===== config.mk =====
export PLATFORM = ihp-sg13g2
export DESIGN_NAME = imem_fetch_ctrl
export DESIGN_NICKNAME = d
export VERILOG_FILES = /design/src/rtl/imem_pkg.sv /design/src/rtl/imem_next_pc.sv /design/src/rtl/imem_fetch_ctrl.sv
export SDC_FILE = /design/constraint.sdc
export NUM_CORES = 1
export LEC_CHECK = 0
export ABC_AREA = 1
export BUFFER_PORTS_ARGS = -buffer_cell sg13g2_buf_2
export CORE_ASPECT_RATIO = 1.25
export CORE_MARGIN = 20
export CORE_UTILIZATION = 25
export CTS_CLUSTER_DIAMETER = 60
export CTS_CLUSTER_SIZE = 8
export DETAILED_ROUTE_END_ITERATION = 6
export PLACE_DENSITY = 0.55
export SLEW_MARGIN = 20
export SYNTH_ARGS = -nofsm -noshare
export SYNTH_HDL_FRONTEND = slang
export SYNTH_SLANG_ARGS = --single-unit

===== constraint.sdc =====
create_clock -name clk -period 4.77 [get_ports clk]
set_input_delay 0.954 -clock clk [delete_from_list [all_inputs] [get_ports clk]]
set_output_delay 0.954 -clock clk [all_outputs]
set_load 0.01 [all_outputs]

===== src/rtl/imem_pkg.sv =====
// rtl/imem_pkg.sv - shared constants and state encoding for the instruction-memory fetch controller
package imem_pkg;

    localparam int ADDR_W_DEF    = 16;
    localparam int DATA_W_DEF    = 16;
    localparam int MEM_DEPTH_DEF = 16;

    typedef enum logic [1:0] {
        ST_IDLE = 2'd0,
        ST_LOAD = 2'd1,
        ST_RUN  = 2'd2,
        ST_HALT = 2'd3
    } imem_state_t;

endpackage


===== src/rtl/imem_next_pc.sv =====
// rtl/imem_next_pc.sv - combinational next-PC priority mux (halt > stall > jump > branch > pc+1)
//
// Ports:
//   pc                          current fetch address
//   halt_req, stall             hold the PC
//   jump, jump_target           redirect to jump_target
//   branch_taken, branch_target redirect to branch_target
//   pc_next                     address to load on the next edge while running
//   pc_plus1                    pc + 1, wrapping modulo 2^ADDR_W
module imem_next_pc #(
    parameter int ADDR_W = 16
) (
    input  logic [ADDR_W-1:0] pc,
    input  logic              halt_req,
    input  logic              stall,
    input  logic              jump,
    input  logic [ADDR_W-1:0] jump_target,
    input  logic              branch_taken,
    input  logic [ADDR_W-1:0] branch_target,
    output logic [ADDR_W-1:0] pc_next,
    output logic [ADDR_W-1:0] pc_plus1
);

    assign pc_plus1 = pc + ADDR_W'(1);

    always_comb begin
        pc_next = pc_plus1;
        if (halt_req || stall) begin
            pc_next = pc;
        end else if (jump) begin
            pc_next = jump_target;
        end else if (branch_taken) begin
            pc_next = branch_target;
        end
    end

endmodule


===== src/rtl/imem_fetch_ctrl.sv =====
// rtl/imem_fetch_ctrl.sv - program loader and PC sequencer for the 16-bit instruction memory
//
// Optional feature macro: IMEM_LOAD_CHECKSUM_EN (running XOR of loaded words on ld_checksum).
//
// Ports:
//   clk, reset                    clock, asynchronous active-high reset
//   load_start, run_start         one-cycle mode pulses
//   ld_valid/ld_data/ld_last      loader word stream, ld_ready accepts
//   imem_we/imem_waddr/imem_wdata registered instruction-memory write port
//   stall/branch_*/jump*/halt_req core control while running
//   pc, pc_plus1, fetch_valid     fetch address and its qualifier
//   load_err                      sticky overflow flag for the last load
//   ld_checksum                   XOR of loaded words (0 when the feature is off)
//   state                         IDLE=0, LOAD=1, RUN=2, HALT=3
module imem_fetch_ctrl
    import imem_pkg::*;
#(
    parameter int                ADDR_W    = ADDR_W_DEF,
    parameter int                DATA_W    = DATA_W_DEF,
    parameter int                MEM_DEPTH = MEM_DEPTH_DEF,
    parameter logic [ADDR_W-1:0] RESET_PC  = '0
) (
    input  logic              clk,
    input  logic              reset,
    input  logic              load_start,
    input  logic              ld_valid,
    input  logic [DATA_W-1:0] ld_data,
    input  logic              ld_last,
    output logic              ld_ready,
    output logic              imem_we,
    output logic [ADDR_W-1:0] imem_waddr,
    output logic [DATA_W-1:0] imem_wdata,
    input  logic              run_start,
    input  logic              stall,
    input  logic              branch_taken,
    input  logic [ADDR_W-1:0] branch_target,
    input  logic              jump,
    input  logic [ADDR_W-1:0] jump_target,
    input  logic              halt_req,
    output logic [ADDR_W-1:0] pc,
    output logic [ADDR_W-1:0] pc_plus1,
    output logic              fetch_valid,
    output logic              load_err,
    output logic [DATA_W-1:0] ld_checksum,
    output logic [1:0]        state
);

    // One extra bit so the counter can represent MEM_DEPTH itself.
    localparam logic [ADDR_W:0] DEPTH_C  = (ADDR_W + 1)'(MEM_DEPTH);
    localparam logic [ADDR_W:0] DEPTH_M1 = (ADDR_W + 1)'(MEM_DEPTH - 1);

    imem_state_t       state_q, state_d;
    logic [ADDR_W:0]   wr_cnt;
    logic [ADDR_W-1:0] pc_next;
    logic              xfer;
    logic              cnt_clr;
    logic              load_done;
    logic              overflow;

    assign state       = state_q;
    assign ld_ready    = (state_q == ST_LOAD) && (wr_cnt < DEPTH_C);
    assign xfer        = ld_valid && ld_ready;
    assign fetch_valid = (state_q == ST_RUN);

    imem_next_pc #(.ADDR_W(ADDR_W)) u_next_pc (
        .pc            (pc),
        .halt_req      (halt_req),
        .stall         (stall),
        .jump          (jump),
        .jump_target   (jump_target),
        .branch_taken  (branch_taken),
        .branch_target (branch_target),
        .pc_next       (pc_next),
        .pc_plus1      (pc_plus1)
    );

    always_ff @(posedge clk or posedge reset) begin
        if (reset) begin
            state_q <= ST_IDLE;
        end else begin
            state_q <= state_d;
        end
    end

    always_comb begin
        state_d   = state_q;
        cnt_clr   = 1'b0;
        load_done = 1'b0;
        overflow  = 1'b0;
        case (state_q)
            ST_IDLE, ST_HALT: begin
                if (load_start) begin
                    state_d = ST_LOAD;
                    cnt_clr = 1'b1;
                end else if (run_start) begin
                    state_d = ST_RUN;
                end
            end
            ST_LOAD: begin
                if (xfer) begin
                    if (ld_last) begin
                        state_d   = ST_IDLE;
                        load_done = 1'b1;
                    end else if (wr_cnt == DEPTH_M1) begin
                        // Memory full with no end marker: abandon the load.
                        state_d   = ST_IDLE;
                        load_done = 1'b1;
                        overflow  = 1'b1;
                    end
                end
            end
            ST_RUN: begin
                if (halt_req) begin
                    state_d = ST_HALT;
                end
            end
            default: state_d = ST_IDLE;
        endcase
    end

    always_ff @(posedge clk or posedge reset) begin
        if (reset) begin
            pc         <= RESET_PC;
            wr_cnt     <= '0;
            load_err   <= 1'b0;
            imem_we    <= 1'b0;
            imem_waddr <= '0;
            imem_wdata <= '0;
        end else begin
            imem_we <= xfer;
            if (xfer) begin
                imem_waddr <= wr_cnt[ADDR_W-1:0];
                imem_wdata <= ld_data;
            end

            if (cnt_clr) begin
                wr_cnt <= '0;
            end else if (xfer) begin
                wr_cnt <= wr_cnt + (ADDR_W + 1)'(1);
            end

            if (cnt_clr) begin
                load_err <= 1'b0;
            end else if (overflow) begin
                load_err <= 1'b1;
            end

            if (load_done) begin
                pc <= RESET_PC;
            end else if (state_q == ST_RUN) begin
                pc <= pc_next;
            end
        end
    end

`ifdef IMEM_LOAD_CHECKSUM_EN
    logic [DATA_W-1:0] csum_q;

    always_ff @(posedge clk or posedge reset) begin
        if (reset) begin
            csum_q <= '0;
        end else if (cnt_clr) begin
            csum_q <= '0;
        end else if (xfer) begin
            csum_q <= csum_q ^ ld_data;
        end
    end

    assign ld_checksum = csum_q;
`else
    assign ld_checksum = '0;
`endif

endmodule


# Word-level counts from Yosys, hierarchy flattened
# Index checks and enable logic that the tools add are counted.
totals:
  in_bits: 58
  output_inout_bits: 86
  wordCells: 54
  register_bits: 69
op_classes:
  magnitude_cmp: 1
  n_mux: 25
  reduce_logical: 10
  n_eq_ne: 9
  add_sub_neg: 2
op_table:
  columns: ["cell", "count"]
  rows:
  - ["$mux 16", 5]
  - ["$mux 17", 2]
  - ["$add 17x1->17 const B", 1]
  - ["$eq 17x4->1 const B", 1]
  - ["$lt 17x5->1 const B", 1]
  - ["$add 16x1->16 const B", 1]
  - ["$mux 2", 6]
  - ["$mux 1", 11]
  - ["$ne 2x2->1 const B", 3]
  - ["$pmux 2 s3", 1]
  - ["$reduce_bool 2->1", 3]
  - ["$eq 2x2->1 const B", 2]
  - ["$reduce_and 4->1", 1]
  - ["$ne 3x2->1 const B", 1]
  - ["$ne 3x3->1 const B", 1]
  - ["$eq 2x1->1 const B", 1]
  - ["$logic_and 1x1->1", 2]
  - ["$logic_not 2->1", 1]
  - ["$reduce_and 2->1", 1]
  - ["$reduce_or 2->1", 1]
  - ["$logic_or 1x1->1", 1]

# Longest topological paths before layout
depth:
  depth_word: 7
  ltp_mapped: 13
  mapped_depth_nobuf: 13

# By module
# Synthesis repeated with hierarchy kept, for this count alone.
unflattened:
  cells_unflattened: 409
  area_unflattened_um2: 6453.6
by_module_without_submodules:
  columns: ["mod", "area_per_inst_um2", "n_inst", "seq_area_each_um2", "cells_per_inst"]
  rows:
  - ["imem_fetch_ctrl", 5100.2, 1, 3380.2, 257]
  - ["imem_next_pc", 1353.3, 1, 0.0, 152]

# Worst setup path before layout
# OpenSTA, ideal clock, no wires.
synth_path:
  path_kind: "reg-to-output"
  startpoint: "register pc[0]"
  endpoint: "output pc_plus1[15]"
  path_slack_ns: 2.446
  stages_incl_launch_ff: 10
  required_time_ns: 3.816
  arrival_ns: 1.370
  path_cell_list: "dfrbpq_1 -> nand2_2 -> nor3_2 -> nand4_1 -> nor3_2 -> nand4_1 -> nor3_2 -> nand2_1 -> nand2_1 -> nand2_1"
synth_via:
  elab_chain_len: 1
synth_lines:
  columns: ["element", "line", "text"]
  rows:
  - ["from (decl)", "imem_fetch_ctrl.sv:40", "output logic [ADDR_W-1:0] pc,"]
  - ["from (signal assigned)", "imem_fetch_ctrl.sv:151", "pc <= pc_next;"]
  - ["$add 16x1->16", "imem_next_pc.sv:24", "assign pc_plus1 = pc + ADDR_W'(1);"]
  - ["to (decl)", "imem_fetch_ctrl.sv:41", "output logic [ADDR_W-1:0] pc_plus1,"]
# Every way passes these cells.

# Worst setup path in the final report
# Ends and elaborated chain as after synthesis.

==> impl_results.md <==
- Status: finished, violations left
- Failing checks: fanout limit
- GRT Resource Usage Total: under 10%
- Hold Crit Depth: 1
- Critical path cell sequence: nand2_2 > nor3_2 > nand4_1 > nor3_2 > nand4_1 > nor3_2 > nand3_1 > nand2_1 > buf_2
- CTS Hold Buffers Added: 0
- Crit-path leading delay family: simple AND/OR/NAND/NOR gates
- Row cnt: 44
- CP endpoint kind: output pin
- Yosys reg bits: a little under 70
- Max rail drop VDD: 0.006879 V
- Detail Placement HPWL: between 10 and 15 mm
- Core area: 22,830 µm²
- Register area share after synthesis: between 50% and 60%
- Drt initial violations: 118
- Worst r2r src: pc[0]
- Synthesized area per cell: 16.51 µm²
- Endpoint with the worst hold slack: imem_waddr[15]
- Register area: 3380 µm²
- # port buffers: 127
- Worst-case clock buffer depth: 2
- Gate power share: around 23%
- Reg power frac: between 40 and 50%
- Required @ worst endpoint: roughly 3.8 ns
- Setup tns final: 0 ns
- Tcrit/Tclk final: approximately 60%
- # setup viols final: 0
- Tmin final: 2.943 ns
- Synthesized instance count: approximately 360
- Setup Fix Bufs, Post-CTS: 0
- CP Class: reg2out
- Die area: ~38,000 µm²
- Pre-CTS WS: between 2 and 2.5 ns
- Most frequent CP cell: nor3_2
- Grt ovf: 0
- Synth Warn #: 1
- Vias in the first global route: between 2,000 and 3,000
- Worst-Skew Late Latency: around 0.29 ns
- CP max-delay cell: nand4_1
- Initial antenna violation count: 0
- Clock Pin Slew Worst Setup and Hold Paths: 0.03 ns
- Wirelength per Cell: about 28 µm
- Finished Layout Cells: approximately 530
- CTS tree: done
- Leading area contributor after synthesis: dfrbpq_1
- Drt pass-1 iters: 4
- Clock skew: around 0.0034 ns
- Total wire length: about 15 mm
- Crit path depth: 9
- # nets final: between 500 and 600
- Vias post-DR: between 2,000 and 3,000
- Vias per cell: about 5.3
- Final ANT Viol Nets: 0
- LEAKAGE: approximately 1000 nW
- Area growth syn-to-layout: 33.82%
- Slew margin rel.: a little over four fifths
- Die height: 212.2 µm
- Root Buffer: buf_8
- Sw Pwr: 0.5644 mW
- PwrDens: slightly below 300 nW/µm²
- RSZ-0062 raised after global routing: false
- First-pass GRT wire length: 21.95 mm
- Ant diodes: 0
- Startpoint Class: flip-flop
- CP bufs+invs: 1
- Post-Syn Area: 5928 µm²
- PnR worst setup slack: about 1.8 ns
- Multi-input logic area: 2036 µm²
- Switching portion of total power: roughly 24%
- I/O pins: roughly 140
- Unique masters post-synth: 26
- Clock Sink Count: 69
- P_int: between 1.5 and 2 mW
- Pins over their fanout limit: 1
- Clock power frac: 31.0%
- Reg2Reg Depth: 11
- FF-to-FF End: pc[14]
- Worst stage delay on the critical path: approximately 0.30 ns
- Max-cap violations: 0
- Synth top area cells: dfrbpq_1, o21ai_1, nand2_1
- H-tree Lvls: 4
- Largest net degree at the start of global routing: 17
- Reg2reg setup slack: approximately 2.8 ns
- Initial Util: between 20% and 30%
- Ratio of cells with drive above 1 in the final layout: about 28%
- TritonCTS buffer count: 17
- Fillers: ~1,500
- Placed insts: around 500
- CP arrival: about 2 ns
- Die width: 177.7 µm
- Worst Hold Class: reg2reg
- Slew @ Worst Pin: roughly 0.4 ns
- Tapcells: 0
- Max Fclk: 339.8 MHz
- DR DRC count: 0
- Fin util: 34.74%
- Min-delay src: imem_waddr[15]
- GP Congestion: approximately 0.53
- Final Max Slew Viols: 0
- Final hold violations: 0
- Share of the synthesized area in the top cell type: roughly 57%
- Max FO, Critical Path: 5
- Post-CTS Resized: 0
-- cell families (layout without fill, tap and decap cells) --
logic type      count (synthesis)  after routing  synth area share, %
mux                            16             16                4.898
buf+inv                        75            227                8.510
compound gates                 60             60                9.364
flops                          69             69                57.03
simple gates                  129            129                17.88
xor+xnor                        9              9                2.204
other cells                     1             16               0.1224
-- final cells by class --
type / instances / share of cell area (%)
multi-input cells: 214 / 25.66
repair buffers: 153 / 16.90
inverters: 46 / 3.156
flip-flops and latches: 69 / 42.61
clock buffers: 17 / 9.446
clock inverters: 11 / 0.7548
tie cells: 16 / 1.464
-- power groups by stage --
| stage | clock [mW] | sequential (mW) | combinational [mW] |
|---|---|---|---|
| 5_1_grt | 0.758 | 1.08 | 0.579 |
| 6_report | 0.715 | 1.07 | 0.525 |
| 4_1_cts | 0.734 | 1.07 | 0.534 |
| 2_1_floorplan | 0 | 1.09 | 0.248 |
| 3_3_place_gp | 0 | 1.07 | 0.529 |
| 3_5_place_dp | 0 | 1.07 | 0.533 |
-- layer usage --
| metal | vias to the layer above | wire length, µm | track usage (%) |
|---|---|---|---|
| Metal1 | 1504 | - | - |
| Metal2 | 1272 | 7960 | 13.44 |
| Metal3 | 35 | 6578 | 8.585 |
| Metal4 | 0 | 258 | 0 |
| Metal5 | - | 0 | 0 |
-- cells in the final DEF, fill, tap and decap left out, drive strengths merged --
cell type and instances:
buf 170, dfrbpq 69, inv 57, nand2 53, o21ai 42, nor2 31, nor2b 22, mux2 16
tielo 16, a21oi 13, xnor2 7, nor3 7, nand3 6, nand4 4, a22oi 4, nor4 3
xor2 2, nand3b 1, a21o 1, and2 1, nand2b 1
-- cell usage after synthesis (all sizes together) --
| cell | n |
|---|---|
| dfrbpq | 69 |
| nor4 | 3 |
| xor2 | 2 |
| xnor2 | 7 |
| tielo | 1 |
| nand2 | 53 |
| nand3 | 6 |
| mux2 | 16 |
| nand2b | 1 |
| nor2 | 31 |
| buf | 29 |
| inv | 46 |
| nor2b | 22 |
| a22oi | 4 |
| nor3 | 7 |
| o21ai | 42 |
| a21oi | 13 |
| and2 | 1 |
| a21o | 1 |
| nand4 | 4 |
| nand3b | 1 |
-- registers in the layout (all words and copies together), names as in the netlist --
name / flops
wr_cnt: 17
pc: 16
imem_waddr: 16
state: 2
imem_we: 1
imem_wdata: 16
load_err: 1
-- metrics by stage --
step                      area, µm²  hold slack [ns]  power, mW
after detailed placement       7123           0.2661      1.605
after CTS                      7933           0.2754      2.335
final                          7933           0.2722      2.305
after global routing           7933           0.2857      2.415
after global placement         7123           0.2655      1.597
after floorplan                6037           0.2537      1.338
-- worst max-delay path by stage --
stage	from	endpoint
after floorplan	reset	imem_waddr[0]
final	pc[0]	pc_plus1[15]
after detailed placement	pc[0]	pc_plus1[14]
after global placement	pc[0]	pc_plus1[15]
after global routing	pc[0]	pc_plus1[14]
after CTS	pc[0]	pc_plus1[14]
Power figures use the tool's default switching activity.
